`src/rtl/if_fetch_unit_pkg.sv`:
```
// Shared definitions for the instruction-fetch producer:
// word width, NOP encoding and fetch FSM states.
package if_fetch_unit_pkg;

  localparam int WORD_LEN   = 16;
  localparam int PC_LEN_DEF = 16;

  localparam logic [WORD_LEN-1:0] NOP = 16'h0000;

  typedef enum logic [1:0] {
    S_REQ  = 2'd0,
    S_WAIT = 2'd1,
    S_DROP = 2'd2
  } fetch_state_e;

  function automatic logic [PC_LEN_DEF-1:0] pc_inc(
    input logic [PC_LEN_DEF-1:0] pc
  );
    return pc + PC_LEN_DEF'(1);
  endfunction

endpackage

```
`src/rtl/if_fetch_unit_if.sv`:
```
// Instruction-memory read bus: req/addr from fetch,
// ack/data back from memory.
interface if_fetch_unit_if
  import if_fetch_unit_pkg::*;
#(
  parameter int PC_LEN = PC_LEN_DEF
) ();

  logic                imem_req;
  logic [PC_LEN-1:0]   imem_addr;
  logic                imem_ack;
  logic [WORD_LEN-1:0] imem_data;

  modport master (
    output imem_req,
    output imem_addr,
    input  imem_ack,
    input  imem_data
  );

  modport slave (
    input  imem_req,
    input  imem_addr,
    output imem_ack,
    output imem_data
  );

endinterface

```
`src/rtl/if_fetch_unit_fifo.sv`:
```
// Prefetch buffer: synchronous FIFO with push, pop and
// a flush that overrides both.
module fetch_fifo #(
  parameter int WIDTH = 32,
  parameter int DEPTH = 2,
  localparam int PW = $clog2(DEPTH),
  localparam int CW = PW + 1
) (
  input  logic             clk,
  input  logic             rst,
  input  logic             flush_i,
  input  logic             push_i,
  input  logic             pop_i,
  input  logic [WIDTH-1:0] data_i,
  output logic [CW-1:0]    count_o,
  output logic             empty_o,
  output logic [WIDTH-1:0] head_o
);

  logic [WIDTH-1:0] mem_q [DEPTH];
  logic [PW-1:0]    rd_q;
  logic [PW-1:0]    rd_d;
  logic [PW-1:0]    wr_q;
  logic [PW-1:0]    wr_d;
  logic [CW-1:0]    cnt_q;
  logic [CW-1:0]    cnt_d;
  logic             do_pop;
  logic             do_push;

  assign do_pop  = pop_i && (cnt_q != '0);
  assign do_push = push_i &&
                   ((cnt_q != CW'(DEPTH)) || do_pop);

  always_comb begin
    rd_d  = rd_q;
    wr_d  = wr_q;
    cnt_d = cnt_q;
    if (flush_i) begin
      rd_d  = '0;
      wr_d  = '0;
      cnt_d = '0;
    end else begin
      if (do_push) wr_d = wr_q + PW'(1);
      if (do_pop)  rd_d = rd_q + PW'(1);
      unique case ({do_push, do_pop})
        2'b10:   cnt_d = cnt_q + CW'(1);
        2'b01:   cnt_d = cnt_q - CW'(1);
        default: cnt_d = cnt_q;
      endcase
    end
  end

  always_ff @(posedge clk) begin
    if (!rst) begin
      rd_q  <= '0;
      wr_q  <= '0;
      cnt_q <= '0;
    end else begin
      rd_q  <= rd_d;
      wr_q  <= wr_d;
      cnt_q <= cnt_d;
    end
  end

  always_ff @(posedge clk) begin
    if (do_push && !flush_i) begin
      mem_q[wr_q] <= data_i;
    end
  end

  assign count_o = cnt_q;
  assign empty_o = (cnt_q == '0);
  assign head_o  = mem_q[rd_q];

endmodule

```
`src/rtl/if_fetch_unit.sv`:
```
// Instruction-fetch producer: PC, imem req/ack sequencing,
// prefetch buffer and decode-side head presentation.
module if_fetch_unit
  import if_fetch_unit_pkg::*;
#(
  parameter int PC_LEN     = PC_LEN_DEF,
  parameter int FIFO_DEPTH = 2
) (
  input  logic                clk,
  input  logic                rst,
  input  logic                freeze,
  input  logic                br_taken,
  input  logic [PC_LEN-1:0]   br_target,
  if_fetch_unit_if.master     imem,
  output logic                id_valid,
  output logic [WORD_LEN-1:0] id_instruction,
  output logic [PC_LEN-1:0]   id_pc
);

  localparam int CW = $clog2(FIFO_DEPTH) + 1;
  localparam int EW = WORD_LEN + PC_LEN;

  fetch_state_e      state_q;
  logic [PC_LEN-1:0] pc_q;
  logic [PC_LEN-1:0] pc_d;
  logic [PC_LEN-1:0] addr_q;
  logic              run_q;

  logic [CW-1:0]     count;
  logic              empty;
  logic [EW-1:0]     head;
  logic [EW-1:0]     entry;

  logic              req;
  logic              xfer;
  logic              push;
  logic              pop;

  // run_q keeps req low for the first cycle out of reset.
  assign req  = run_q &&
                ((state_q != S_REQ) ||
                 (count < CW'(FIFO_DEPTH)));
  assign xfer = req && imem.imem_ack;
  assign push = xfer && (state_q != S_DROP) && !br_taken;
  assign pop  = !empty && !freeze && !br_taken;

  assign entry = {imem.imem_data, pc_q + PC_LEN'(1)};

  assign imem.imem_req  = req;
  assign imem.imem_addr = (state_q == S_REQ) ? pc_q : addr_q;

  fetch_fifo #(
    .WIDTH (EW),
    .DEPTH (FIFO_DEPTH)
  ) u_fifo (
    .clk     (clk),
    .rst     (rst),
    .flush_i (br_taken),
    .push_i  (push),
    .pop_i   (pop),
    .data_i  (entry),
    .count_o (count),
    .empty_o (empty),
    .head_o  (head)
  );

  always_comb begin
    pc_d = pc_q;
    unique case (1'b1)
      br_taken: pc_d = br_target;
      push:     pc_d = pc_q + PC_LEN'(1);
      default:  pc_d = pc_q;
    endcase
  end

  always_ff @(posedge clk) begin
    if (!rst) begin
      pc_q <= '0;
    end else begin
      pc_q <= pc_d;
    end
  end

  // A redirect with a read in flight parks in S_DROP until
  // the stale word arrives, so at most one read is outstanding.
  always_ff @(posedge clk) begin
    if (!rst) begin
      state_q <= S_REQ;
      addr_q  <= '0;
      run_q   <= 1'b0;
    end else begin
      run_q <= 1'b1;
      unique case (state_q)
        S_REQ: begin
          if (req && !imem.imem_ack) begin
            addr_q  <= pc_q;
            state_q <= br_taken ? S_DROP : S_WAIT;
          end
        end
        S_WAIT: begin
          if (imem.imem_ack) begin
            state_q <= S_REQ;
          end else if (br_taken) begin
            state_q <= S_DROP;
          end
        end
        S_DROP: begin
          if (imem.imem_ack) begin
            state_q <= S_REQ;
          end
        end
        default: state_q <= S_REQ;
      endcase
    end
  end

  assign id_valid       = !empty;
  assign id_instruction = id_valid ? head[EW-1 -: WORD_LEN] : NOP;
  assign id_pc          = id_valid ? head[PC_LEN-1:0] : '0;

endmodule

```
`src/flat_wrapper.sv`:
```
// flat-port wrapper written by rule: the top's interface ports become plain ports
module if_fetch_unit_flat import if_fetch_unit_pkg::*;
#(
  parameter int PC_LEN     = PC_LEN_DEF,
  parameter int FIFO_DEPTH = 2
)
  (clk, rst, freeze, br_taken, br_target, id_valid, id_instruction, id_pc, imem_imem_req, imem_imem_addr, imem_imem_ack, imem_imem_data);
  if_fetch_unit_if #(.PC_LEN(PC_LEN)) imem_i ();
  input  logic clk;
  input  logic rst;
  input  logic freeze;
  input  logic br_taken;
  input  logic [PC_LEN-1:0] br_target;
  output logic id_valid;
  output logic [WORD_LEN-1:0] id_instruction;
  output logic [PC_LEN-1:0] id_pc;
  output wire logic [$bits(imem_i.imem_req)-1:0] imem_imem_req;
  output wire logic [$bits(imem_i.imem_addr)-1:0] imem_imem_addr;
  input wire logic [$bits(imem_i.imem_ack)-1:0] imem_imem_ack;
  input wire logic [$bits(imem_i.imem_data)-1:0] imem_imem_data;
  assign imem_imem_req = imem_i.imem_req;
  assign imem_imem_addr = imem_i.imem_addr;
  assign imem_i.imem_ack = imem_imem_ack;
  assign imem_i.imem_data = imem_imem_data;
  if_fetch_unit #(.PC_LEN(PC_LEN), .FIFO_DEPTH(FIFO_DEPTH)) u_core (.clk(clk), .rst(rst), .freeze(freeze), .br_taken(br_taken), .br_target(br_target), .imem(imem_i), .id_valid(id_valid), .id_instruction(id_instruction), .id_pc(id_pc));
endmodule
```
`config.mk`:
```
export PLATFORM = ihp-sg13g2
export DESIGN_NAME = if_fetch_unit_flat
export DESIGN_NICKNAME = d
export VERILOG_FILES = /design/src/rtl/if_fetch_unit_pkg.sv /design/src/rtl/if_fetch_unit_if.sv /design/src/rtl/if_fetch_unit_fifo.sv /design/src/rtl/if_fetch_unit.sv /design/src/flat_wrapper.sv
export SDC_FILE = /design/constraint.sdc
export NUM_CORES = 1
export LEC_CHECK = 0
export ABC_AREA = 1
export BUFFER_PORTS_ARGS = -buffer_cell sg13g2_buf_2
export CAP_MARGIN = 20
export CORE_AREA = 20 20 150 153
export CTS_CLUSTER_SIZE = 5
export DETAILED_ROUTE_END_ITERATION = 8
export DIE_AREA = 0 0 170 173
export PLACE_DENSITY = 0.8
export SLEW_MARGIN = 5
export SYNTH_ARGS = -nofsm -noshare
export SYNTH_HDL_FRONTEND = slang
export SYNTH_SLANG_ARGS = --single-unit
```
`constraint.sdc`:
```
create_clock -name clk -period 2.2 [get_ports clk]
set_input_delay 0.22 -clock clk [delete_from_list [all_inputs] [get_ports clk]]
set_output_delay 0.22 -clock clk [all_outputs]
set_load 0.05 [all_outputs]
```
# Word level (Yosys, flattened, before mapping)
# Memory sizes are Yosys's and may differ from the RTL's. A register that Yosys moved wholly into a read port is not among the register bits.
# Index checks and enable logic that the tools add are counted.
[word_totals]
reg_bits = 39
mem_bits_rw = 64
mem_count = 1
[mem_list]
columns = ["memory", "depth", "word_bits", "rd", "rd_ports_with_merged_regs", "wr", "line_no", "rtl"]
rows = [
  ["u_core.u_fifo.mem_q", 2, 32, 1, 1, 1, "if_fetch_unit_fifo.sv:20", "logic [WIDTH-1:0] mem_q [DEPTH];"],
]
[op_classes]
add_sub_neg = 5
n_lt_le_gt_ge = 1
eq_ne = 9
muxes = 16
bitwise = 1
n_reduce_logical = 25
[ops]
columns = ["cell", "n"]
rows = [
  ["2-to-1 mux 16 bit", 3],
  ["one-hot mux 16 bit (2 select lines)", 1],
  ["adder 16 x 1 -> 16 bit (second input constant)", 1],
  ["logical AND 1 bit", 10],
  ["2-to-1 mux 2 bit", 5],
  ["!= test 2 bit (second input constant)", 4],
  ["nonzero test 2 bit", 4],
  ["one-hot mux 2 bit (3 select lines)", 1],
  ["2-to-1 mux 1 bit", 5],
  ["equality test 2 x 1 -> 1 bit (second input constant)", 2],
  ["equality test 2 bit (second input constant)", 2],
  ["logical NOT 1 bit", 4],
  ["logical NOT 2 bit", 2],
  ["one-hot mux 2 bit (2 select lines)", 1],
  ["!= test 3 bit (second input constant)", 1],
  ["AND reduction 3 bit", 1],
  ["adder 1 bit (second input constant)", 2],
  ["adder 2 x 1 -> 2 bit (second input constant)", 1],
  ["logical OR 1 bit", 2],
  ["less-than comparator 2 bit (second input constant)", 1],
  ["AND reduction 2 bit", 1],
  ["OR reduction 2 bit", 1],
  ["subtractor 2 x 1 -> 2 bit (second input constant)", 1],
  ["inverter 1 bit", 1],
]

# Depth between registers and ports, before layout
# Gate-level depths: netlist (run 1).
[depth]
depth_word = 10
mapped_depth = 12

# Hierarchy
# A second synthesis (run 1) with hierarchy kept.
[hier_totals]
hier_cells = 593
hier_area_um2 = 9690.2
[modules_own_cells]
columns = ["module", "n_inst", "cells_per_inst", "area_per_inst_um2"]
rows = [
  ["fetch_fifo", 1, 310, 5824.2],
  ["if_fetch_unit", 1, 283, 3866.0],
]

# Worst setup path before layout (run 1)
# No wires, ideal clock.
[synth_timing]
kind = "flip-flop to flip-flop"
start = "reg u_core.state_q[1]"
end = "reg u_core.pc_q[10]"
setup_ns = 0.138
t_arrival_ns = 1.550
path_slack_ns = 0.512
stages_incl_launch_ff = 10
period_less_slack_ns = 1.688
path_cell_list = "dfrbpq_1 -> nor2_1 -> buf_2 -> a21oi_1 -> nand2_1 -> buf_1 -> inv_1 -> nor2_1 -> buf_1 -> a221oi_1"
[synth_between]
elab_chain_cells = 7
[synth_lines]
columns = ["item", "line_no", "rtl"]
rows = [
  ["from (decl)", "if_fetch_unit.sv:23", "fetch_state_e state_q;"],
  ["from (signal assigned)", "if_fetch_unit.sv:97", "state_q <= br_taken ? S_DROP : S_WAIT;"],
  ["nonzero test 2 bit (*)", "if_fetch_unit.sv:41", "((state_q != S_REQ) ||"],
  ["logical OR 1 bit (*)", "if_fetch_unit.sv:41", ""],
  ["logical AND 1 bit (*)", "if_fetch_unit.sv:40", "assign req = run_q &&"],
  ["named net imem_imem_req", "flat_wrapper.sv:17", "output wire logic [$bits(imem_i.imem_req)-1:0] imem_imem_req;"],
  ["logical AND 1 bit (*)", "if_fetch_unit.sv:43", "assign xfer = req && imem.imem_ack;"],
  ["logical AND 1 bit (*) (2 in a row)", "if_fetch_unit.sv:44", "assign push = xfer && (state_q != S_DROP) && !br_taken;"],
  ["one-hot mux 16 bit (2 select lines) or nonzero test 2 bit (tied branches)", "--", ""],
  ["to (signal assigned)", "if_fetch_unit.sv:80", "pc_q <= pc_d;"],
  ["to (decl)", "if_fetch_unit.sv:24", "logic [PC_LEN-1:0] pc_q;"],
]
# Mark *: on every way through the listed nets, which the timed path passes. The rest lies on a longest branch.
# A chain may end at the register's enable or synchronous reset.

# Final worst setup path (run 1)
[layout_timing]
start = "reg u_core.state_q[1]"
end = "out imem_imem_addr[3]"
[layout_between]
elab_chain_cells = 2
[layout_lines]
columns = ["item", "line_no", "rtl"]
rows = [
  ["logical NOT 2 bit", "if_fetch_unit.sv:50", "assign imem.imem_addr = (state_q == S_REQ) ? pc_q : addr_q;"],
  ["2-to-1 mux 16 bit", "if_fetch_unit.sv:50", ""],
  ["to (decl)", "flat_wrapper.sv:18", "output wire logic [$bits(imem_i.imem_addr)-1:0] imem_imem_addr;"],
]
# Every way passes these cells.

==> results of run 1 <==
==> power by group through the flow <==
stage               Combinational [W]  Sequential [W]  Clock (W)
floorplan                    0.000312         0.00292          0
global placement             0.000404         0.00294          0
detailed placement           0.000423         0.00295          0
CTS                          0.000429         0.00292    0.00104
global route                 0.000483         0.00294    0.00110
finish                       0.000432         0.00292    0.00102
==> layer usage <==
metal / wire length, µm / up-vias / global-route usage
Metal5: 0 / - / 0
Metal4: 792 / 0 / 0.00107
Metal3: 7100 / 139 / 0.116
Metal2: 10800 / 2053 / 0.243
Metal1: - / 2450 / -
==> synth_stat cells (all sizes together), types with 6 or more instances <==
cell type and n:
inv 103, a21oi 73, xnor2 6, mux2 6
a221oi 13, a22oi 7, buf 44, o21ai 118
dfrbpq 104, nand2 86, nor2 36, nor3 6
==> area by class of cell <==
cell class              count  area share
clock buffers              17      0.0344
clock inverters             8     0.00383
inverters                 103      0.0496
multi-input cells         369       0.295
flip-flops and latches    104       0.448
tie cells                 104      0.0663
repair buffers            140       0.104
==> logic make-up (layout without fill, tap and decap cells) <==
group / after synthesis / count (layout) / share of synthesized area
compound gates: 212 / 212 / 0.214
xor+xnor: 9 / 9 / 0.0139
buf+inv: 147 / 268 / 0.0988
flops: 104 / 104 / 0.543
mux: 6 / 6 / 0.0118
other cells: 1 / 104 / 0.000774
simple gates: 142 / 142 / 0.117
==> tightest hold or removal path, cell delays in order <==
cell,delay [ps]
buf_2,60
inv_1,40
o21ai_1,60
==> worst paths after layout <==
check | startpoint | endpoint | slack [ps] | cells past startpoint
worst min register to register | u_core.u_fifo.mem_q[1][19] | u_core.u_fifo.mem_q[1][19] | 290 | 2
worst max register to register | u_core.pc_q[0] | u_core.u_fifo.mem_q[0][15] | 300 | 10
worst min-delay path | imem_imem_data[6] | u_core.u_fifo.mem_q[1][22] | 70 | 3
worst max-delay path | u_core.state_q[1] | imem_imem_addr[3] | 270 | 7
==> stage by stage <==
| stage | cell area, µm² | instances | util | total power (W) | hold WS [ps] |
|---|---|---|---|---|---|
| 3_3_place_gp | 10900 | 819 | 0.656 | 0.00335 | 278 |
| 2_1_floorplan | 10100 | 724 | - | 0.00323 | 252 |
| 5_1_grt | 11400 | 845 | 0.683 | 0.00452 | 43.5 |
| 4_1_cts | 11400 | 844 | 0.682 | 0.00439 | 7.48 |
| 3_5_place_dp | 10900 | 819 | 0.656 | 0.00337 | 283 |
| 6_report | 11400 | 845 | 0.683 | 0.00437 | 71.9 |
==> sequential cells by signal (all words and copies together) (netlist names), named ones only <==
name and flops:
u_core.u_fifo.mem_q 64, u_core.addr_q 16, u_core.pc_q 16, u_core.state_q 2, u_core.u_fifo.count_o 2, u_core.run_q 1
u_core.u_fifo.rd_q 1, u_core.u_fifo.wr_q 1
==> impl_results.md, run 1 <==
* CP max stage delay at 210 ps
* Clock sink count at 104
* Seq. cell area at 0.00509 mm²
* WP data arrival at 1710 ps
* DR DRC count at 0
* Clock power frac at 0.233
* H-tree levels at 4
* IO buf count at 86
* Crit-path max FO at 8
* Via/cell ratio at 5.49
* Fin nets at 876
* First-pass GRT wire length at 29.2 mm
* Prevailing post-synth register cell: dfrbpq_1
* CP delay by family, top: buffers and inverters
* Die footprint at 0.0294 mm²
* Type of the tightest min-delay check: input pin to register
* Worst-Margin Slew at 301 ps
* Place WS at 337 ps
* CP Buf/Inv Count at 5
* First-pass iteration count of the detailed router at 4
* Overflow after GRT at 0
* Crit path launch type: register
* Share of layout cells above drive strength 1 at 0.130
* CP max stage cell: buf_1
* CTS max path bufs at 2
* Register area share after synthesis at 0.543
* P_sw at 0.000831 W
* # setup viols final at 0
* CTS Buf Count at 17
* Antenna Cells at 0
* Hold buffer count at cts at 0
* Vias at 4642
* Leakage power at 387 nW
* Wire per inst at 22.1 µm
* Number of max-fanout violations in the final report at 1
* Most frequent cells in the layout: o21ai_1, inv_1, dfrbpq_1, tiehi, buf_2
* Yosys warns at 1
* RSZ-0062 raised after global routing: false
* Clock Latency Late Sink at 340 ps
* CTS tree: built
* Max Transition Viols Final at 0
* Largest net degree at the start of global routing at 17
* Core area at 0.0167 mm²
* Status: finished with violations
* Fmax at 0.519 GHz
* Failing checks: fanout limit
* Synthesized cell area at 0.00938 mm²
* CP required at 1980 ps
* Synth top area share at 0.543
* Peak supply drop at 6.91 mV
* Die width at 170 µm
* Post-CTS sizing at 0
* Int Pwr at 0.00354 W
* Most common cell after layout, fill and taps aside: o21ai_1
* Die Height at 173 µm
* Seq cells post-synth at 104
* Global router's overall resource usage at 0.0863
* Post-CTS Setup Inserts at 0
* Row count at 34
* Switching share of total power at 0.190
* Clock Tree Root: buf_4
* Total length of routed wires at 18.7 mm
* Number of DRC markers in iteration 0 at 267
* Final hold viol count at 0
* Seq pwr share at 0.668
* Comb pwr share at 0.099
* Setup TNS Final at 0 ps
* Cell taking the most area after synthesis: dfrbpq_1
* Cell count after synthesis at 621
* Synth top area cells: dfrbpq_1, o21ai_1, a21oi_1, nand2_1, inv_1
* Multi-input combinational cell area at 0.00335 mm²
* Vias in the first global route at 4564
* Max-cap viol count at 0
* Final WS setup at 275 ps
* Initial Utilization at 0.563
* Clock skew at 6.31 ps
* Antenna Nets Post-Route at 0
* Setup crit end kind: output pin
* Initial antenna violation count at 0
* Tmin final at 1930 ps
* Fill cells at 827
* Cell repeated most along the worst path: buf_1
* PwrDens at 384 mW/mm²
* Slew headroom at 0.880
* Kind of critical path: register to output pin
* Library cells used by synthesis at 28
* Area Overhead vs Synth at 21.3%
* CTS clk-pin slew, worst paths at 40 ps
* Ports at 87
* Mean Syn Cell Area at 15.1 µm²
* Well Taps at 0
* DP HPWL at 14.9 mm
* Crit path cell chain: nor2_1 -> buf_1 -> buf_1 -> buf_1 -> buf_1 -> o21ai_1 -> buf_2
* Routability congestion estimate at 0.509
* Period utilization at 0.875
No activity file was read; power rests on OpenSTA's default activity.
==> run 2, diff against run 1 <==
--- a/config.mk
+++ b/config.mk
@@ -13,6 +13,7 @@
 export DETAILED_ROUTE_END_ITERATION = 8
 export DIE_AREA = 0 0 170 173
 export PLACE_DENSITY = 0.8
+export REMOVE_ABC_BUFFERS = 1
 export SLEW_MARGIN = 5
 export SYNTH_ARGS = -nofsm -noshare
 export SYNTH_HDL_FRONTEND = slang
==> run 2 against run 1 <==
Net effect: the flow still finishes with violations (fanout limit); worst setup slack gained 27 ps; die area stayed put; maximum frequency is 1.4% higher; sequential cell count unchanged; critical path type is now register to register; worst hold slack better by 3.4 ps; routed wire length is 6.9% lower; first-iteration DRC count shrank 15%; count of clock-buffer cells in the layout is the same; clock power hardly changed; global-route usage fell by 0.63 points; utilization grew 0.15 points; critical path depth increased by 3.
==> impl_results.md, run 2 (same netlist as run 1, synthesis figures left out) <==
* CP Depth at 10 (+3)
* PwrDens at 382 mW/mm² (-0.58%)
* Crit-path max FO at 8 (unchanged)
* Max Transition Viols Final at 0 (unchanged)
* CP delay by family, top: simple AND/OR/NAND/NOR gates
* Finished Layout Cells at 849 (+0.47%)
* Die footprint at 0.0294 mm² (unchanged)
* Number of DRC markers in iteration 0 at 228 (-15%)
* Top reg by flops: u_core.u_fifo.mem_q
* Fin nets at 880 (+0.46%)
* Overflow after GRT at 0 (unchanged)
* CP Buf/Inv Count at 1 (-4)
* Worst-Margin Slew at 342 ps (+40.9 ps)
* Area Overhead vs Synth at 21.6%
* Metal4 Routed Length at 467 µm (-41%)
* Kind of critical path: register to register
* Peak supply drop at 6.53 mV (-5.6%)
* IO buf count at 86 (unchanged)
* Die width at 170 µm (unchanged)
* Die Height at 173 µm (unchanged)
* CP required at 2400 ps (+420 ps)
* Crit path launch type: register
* Vias in the first global route at 4623 (+1.3%)
* DP HPWL at 14.0 mm (-5.9%)
* Slew headroom at 0.864 (-0.0163)
* Via/cell ratio at 5.39 (-2.0%)
* Final hold viol count at 0 (unchanged)
* Crit path cell chain: nand2_2 -> nor3_2 -> nand4_1 -> nor3_2 -> nand4_1 -> buf_2 -> nor3_2 -> xor2_1 -> nand2_1 -> a21oi_1
* Setup crit end kind: register
* First-pass GRT wire length at 27.9 mm (-4.5%)
* Post-CTS sizing at 0 (unchanged)
* CTS clk-pin slew, worst paths at 40 ps (about the same)
* Metal3 routed WL at 7.78 mm (+9.5%)
* Ports at 87 (unchanged)
* Row count at 34 (unchanged)
* Initial Utilization at 0.563 (unchanged)
* Tmin final at 1900 ps (-26.7 ps)
* Number of max-fanout violations in the final report at 1 (unchanged)
* Setup TNS Final at 0 ps (unchanged)
* Routability congestion estimate at 0.520 (+2.1%)
* Global router's overall resource usage at 0.0800 (-0.00631)
* First-pass iteration count of the detailed router at 4 (unchanged)
* Hold slack at 75.3 ps (+3.38 ps)
* Max reg flops at 64 (unchanged)
* R2R depth at 10 (unchanged)
* Hold Path Stages at 3 (unchanged)
* Status: finished with violations
* Clock Latency Late Sink at 340 ps (about the same)
* H-tree levels at 4 (unchanged)
* CTS max path bufs at 2 (unchanged)
* Vias at 4572 (-1.5%)
* Most frequent cells in the layout: o21ai_1, inv_1, dfrbpq_1, tiehi, buf_2
* WP data arrival at 2100 ps (+390 ps)
* Largest regs: u_core.u_fifo.mem_q x64, u_core.addr_q x16, u_core.pc_q x16
* CTS tree: built
* Max-cap viol count at 0 (unchanged)
* Well Taps at 0 (unchanged)
* Clock Tree Root: buf_4
* Leakage power at 383 nW (-1.0%)
* Fmax at 0.527 GHz (+1.4%)
* Metal2 WL at 9.16 mm (-15%)
* Type of the tightest min-delay check: input pin to register
* Total length of routed wires at 17.4 mm (-6.9%)
* Share of layout cells above drive strength 1 at 0.133 (+0.00292)
* CP max stage cell: dfrbpq_1
* Antenna Nets Post-Route at 0 (unchanged)
* Largest net degree at the start of global routing at 17 (unchanged)
* Clock sink count at 104 (unchanged)
* RSZ-0062 raised after global routing: false
* Core area at 0.0167 mm² (unchanged)
* Uppermost routed layer: Metal4
* DR DRC count at 0 (unchanged)
* # setup viols final at 0 (unchanged)
* Initial antenna violation count at 0 (unchanged)
* Most common cell after layout, fill and taps aside: o21ai_1
* Placed cell count at 822 (+0.37%)
* Antenna Cells at 0 (unchanged)
* Finished Cell Area at 0.0114 mm² (+0.22%)
* Period utilization at 0.863 (-0.0122)
* Cell repeated most along the worst path: nor3_2
* DP Area at 0.0110 mm² (+0.23%)
* Fill cells at 831 (+0.48%)
* Clock skew at 6.35 ps (+0.0442 ps)
* Wire per inst at 20.5 µm (-7.4%)
* CTS Buf Count at 17 (unchanged)
* CP max stage delay at 290 ps (+80 ps)
* Failing checks: fanout limit
run 2: per-layer routing:
layer / track usage / up-vias
Metal1: - / 2449
Metal2: 0.202 / 2040
Metal3: 0.126 / 83
Metal4: 0.000609 / 0
Metal5: 0 / -
run 2: worst paths after layout:
kind	to	from	slack [ps]
worst max-delay path	u_core.pc_q[14]	u_core.pc_q[0]	300
worst min-delay path	u_core.u_fifo.mem_q[0][20]	imem_imem_data[4]	80
worst max register to register	u_core.pc_q[14]	u_core.pc_q[0]	300
worst min register to register	u_core.u_fifo.mem_q[1][29]	u_core.u_fifo.mem_q[1][29]	290
run 2: final cells by class:
class / count / area (µm²) / area share
timing repair buffer: 144 / 1210 / 0.106
clock buffer: 17 / 392 / 0.0344
multi-input combinational: 369 / 3350 / 0.294
sequential: 104 / 5090 / 0.447
inverter: 103 / 564 / 0.0495
clock inverter: 8 / 43.5 / 0.00382
tie: 104 / 755 / 0.0662
run 2: timing repair:
action | 4_1_cts | 5_1_grt
setup endpoints to repair | 0 | 1
hold buffers | 0 | 0
setup buffers | 0 | 2
run 2: report_power, final:
part / total (W) / switching (W) / internal [W]
sequential: 0.00292 / 0.0000803 / 0.00284
clock: 0.00102 / 0.000459 / 0.000560
combinational: 0.000422 / 0.000276 / 0.000146
total: 0.00436 / 0.000815 / 0.00354
run 2: per-stage QoR:
step            util  total power (W)  setup slack (ps)
2_1_floorplan      -          0.00321              -927
3_3_place_gp   0.658          0.00334               376
3_5_place_dp   0.658          0.00336               243
4_1_cts        0.684          0.00438               223
5_1_grt        0.685          0.00450               100
6_report       0.685          0.00436               301
run 2: worst register-to-register path, stage delays in order, from the launching register on:
cell	delay [ps]
dfrbpq_1	290
nand2_2	110
nor3_2	150
nand4_1	270
nor3_2	230
nand4_1	150
buf_2	120
nor3_2	110
xor2_1	180
nand2_1	70
a21oi_1	90
==> run 3, diff against run 2 <==
--- a/config.mk
+++ b/config.mk
@@ -12,6 +12,7 @@
 export CTS_CLUSTER_SIZE = 5
 export DETAILED_ROUTE_END_ITERATION = 8
 export DIE_AREA = 0 0 170 173
+export MAX_ROUTING_LAYER = Metal4
 export PLACE_DENSITY = 0.8
 export REMOVE_ABC_BUFFERS = 1
 export SLEW_MARGIN = 5
==> constraint.sdc (replaced) <==
create_clock -name clk -period 1.88 [get_ports clk]
set_input_delay 0.188 -clock clk [delete_from_list [all_inputs] [get_ports clk]]
set_output_delay 0.188 -clock clk [all_outputs]
set_load 0.05 [all_outputs]
==> run 3 against run 2 <==
Net effect: register-to-register slack lost 100 ps; sequential power rose by 17%; critical endpoint is now imem_imem_addr[15]; cell count up 0.94%; the flow still finishes with violations (fanout limit); via count grew 0.15%.
==> impl_results.md, run 3 (same netlist as run 1, synthesis figures left out) <==
* Status: finished with violations
* Failing checks: fanout limit
* Leakage power at 377 nW (-1.4%)
* Crit path launch type: register
* Fmax at 0.576 GHz
* Type of the tightest min-delay check: input pin to register
* Clock skew at 4.04 ps (-2.31 ps)
* First-pass iteration count of the detailed router at 4 (unchanged)
* Largest regs: u_core.u_fifo.mem_q x64, u_core.addr_q x16, u_core.pc_q x16
* Crit-path max FO at 8 (unchanged)
* Max reg flops at 64 (unchanged)
* Fill cells at 839 (+0.96%)
* Antenna Nets Post-Route at 0 (unchanged)
* CTS clk-pin slew, worst paths at 40 ps (about the same)
* First-pass GRT wire length at 28.7 mm (+3.1%)
* IO buf count at 86 (unchanged)
* Slew headroom at 0.878 (+0.0146)
* Well Taps at 0 (unchanged)
* Clock Latency Late Sink at 340 ps (about the same)
* Overflow after GRT at 0 (unchanged)
* Vias at 4579 (+0.15%)
* Place WS at 134 ps (-109 ps)
* Uppermost routed layer: Metal4
* Clock Tree Root: buf_4
* CP required at 1690 ps (-710 ps)
* Metal2 WL at 9.76 mm (+6.5%)
* Antenna Cells at 0 (unchanged)
* Worst min-delay path startpoint: imem_imem_data[12]
* Area Overhead vs Synth at 22.4%
* CTS Buf Count at 17 (unchanged)
* RSZ-0062 raised after global routing: false
* Max-cap viol count at 0 (unchanged)
* Hold slack at 36.2 ps (-39.1 ps)
* Via/cell ratio at 5.34 (-0.78%)
* CTS tree: built
* DP Area at 0.0110 mm² (+0.60%)
* Ports at 87 (unchanged)
* Max Transition Viols Final at 0 (unchanged)
* Tmin final at 1740 ps
* Number of DRC markers in iteration 0 at 320 (+40%)
* Period utilization at 0.923
* DR DRC count at 0 (unchanged)
* Setup crit end kind: output pin
* Final hold viol count at 0 (unchanged)
* Top reg by flops: u_core.u_fifo.mem_q
* Worst R2R Start: u_core.pc_q[1]
* Clock sink count at 104 (unchanged)
* CTS max path bufs at 2 (unchanged)
* Seq. cell area at 0.00509 mm² (unchanged)
* DP HPWL at 14.3 mm (+2.2%)
* Kind of critical path: register to output pin
* Global router's overall resource usage at 0.115 (+0.0351)
* Initial Utilization at 0.563 (unchanged)
* Vias in the first global route at 4805 (+3.9%)
* Routability congestion estimate at 0.648 (+25%)
* # setup viols final at 0 (unchanged)
* Metal3 routed WL at 7.57 mm (-2.6%)
* Finished Cell Area at 0.0115 mm² (+0.65%)
* Number of max-fanout violations in the final report at 1 (unchanged)
* PwrDens at 445 mW/mm² (+16%)
* Most common cell after layout, fill and taps aside: o21ai_1
* Fin nets at 888 (+0.91%)
* Share of layout cells above drive strength 1 at 0.135 (+0.00226)
* Largest net degree at the start of global routing at 17 (unchanged)
* Core area at 0.0167 mm² (unchanged)
* Worst-Margin Slew at 305 ps (-36.7 ps)
* Die footprint at 0.0294 mm² (unchanged)
* Die width at 170 µm (unchanged)
* Crit. Startpoint: u_core.state_q[1]
* Metal4 Routed Length at 442 µm (-5.4%)
* H-tree levels at 4 (unchanged)
* Wire per inst at 20.7 µm (+1.2%)
* Peak supply drop at 10.2 mV (+56%)
* Initial antenna violation count at 0 (unchanged)
* Total length of routed wires at 17.8 mm (+2.1%)
* Row count at 34 (unchanged)
* WP data arrival at 1550 ps (-550 ps)
* Final WS setup at 144 ps (-157 ps)
* Die Height at 173 µm (unchanged)
* Multi-input combinational cell area at 0.00335 mm² (unchanged)
* Most frequent cells in the layout: o21ai_1, inv_1, dfrbpq_1, tiehi, buf_2
run 3: final cells by class:
class	instances	area share
sequential	104	0.444
multi-input combinational	369	0.292
timing repair buffer	152	0.112
tie	104	0.0657
inverter	103	0.0491
clock buffer	17	0.0341
clock inverter	8	0.00379
run 3: power by group:
part           internal (W)  switching, W  total, W
clock network      0.000655      0.000539   0.00119
logic              0.000172      0.000328  0.000500
registers           0.00332     0.0000916   0.00341
total               0.00415      0.000958   0.00511
run 3: final timing paths:
kind              slack [ps]                    endpoint  cells after the start
setup / recovery         140          imem_imem_addr[15]                      8
setup reg to reg         200             u_core.pc_q[15]                     12
hold / removal            40  u_core.u_fifo.mem_q[0][28]                      3
hold reg to reg          290  u_core.u_fifo.mem_q[1][16]                      2
run 3: repair_timing:
item                                    in CTS  in global routing
endpoints found under the setup margin       0                 11
hold buffers                                 0                  0
setup buffers                                0                  2
resized for setup                            0                  2
run 3: metrics by stage:
step                      cells  power, W   util  setup TNS [ps]
after global placement      830   0.00391  0.662               0
after CTS                   855   0.00513  0.688               0
after floorplan             680   0.00376      -          -92840
after detailed placement    830   0.00394  0.662               0
final                       857   0.00511  0.689               0
after global routing        857   0.00529  0.689               0
run 3: metal layers:
metal / GRT usage / vias to the layer above
Metal1: - / 2465
Metal3: 0.126 / 82
Metal4: 0 / 0
Metal2: 0.216 / 2032
Metal5: - / -
run 3: critical path: stages (launching register included):
cell,delay [ps]
dfrbpq_1,200
nor2_1,110
buf_2,160
buf_1,150
buf_2,140
buf_2,140
nand2_1,70
o21ai_1,60
buf_2,170
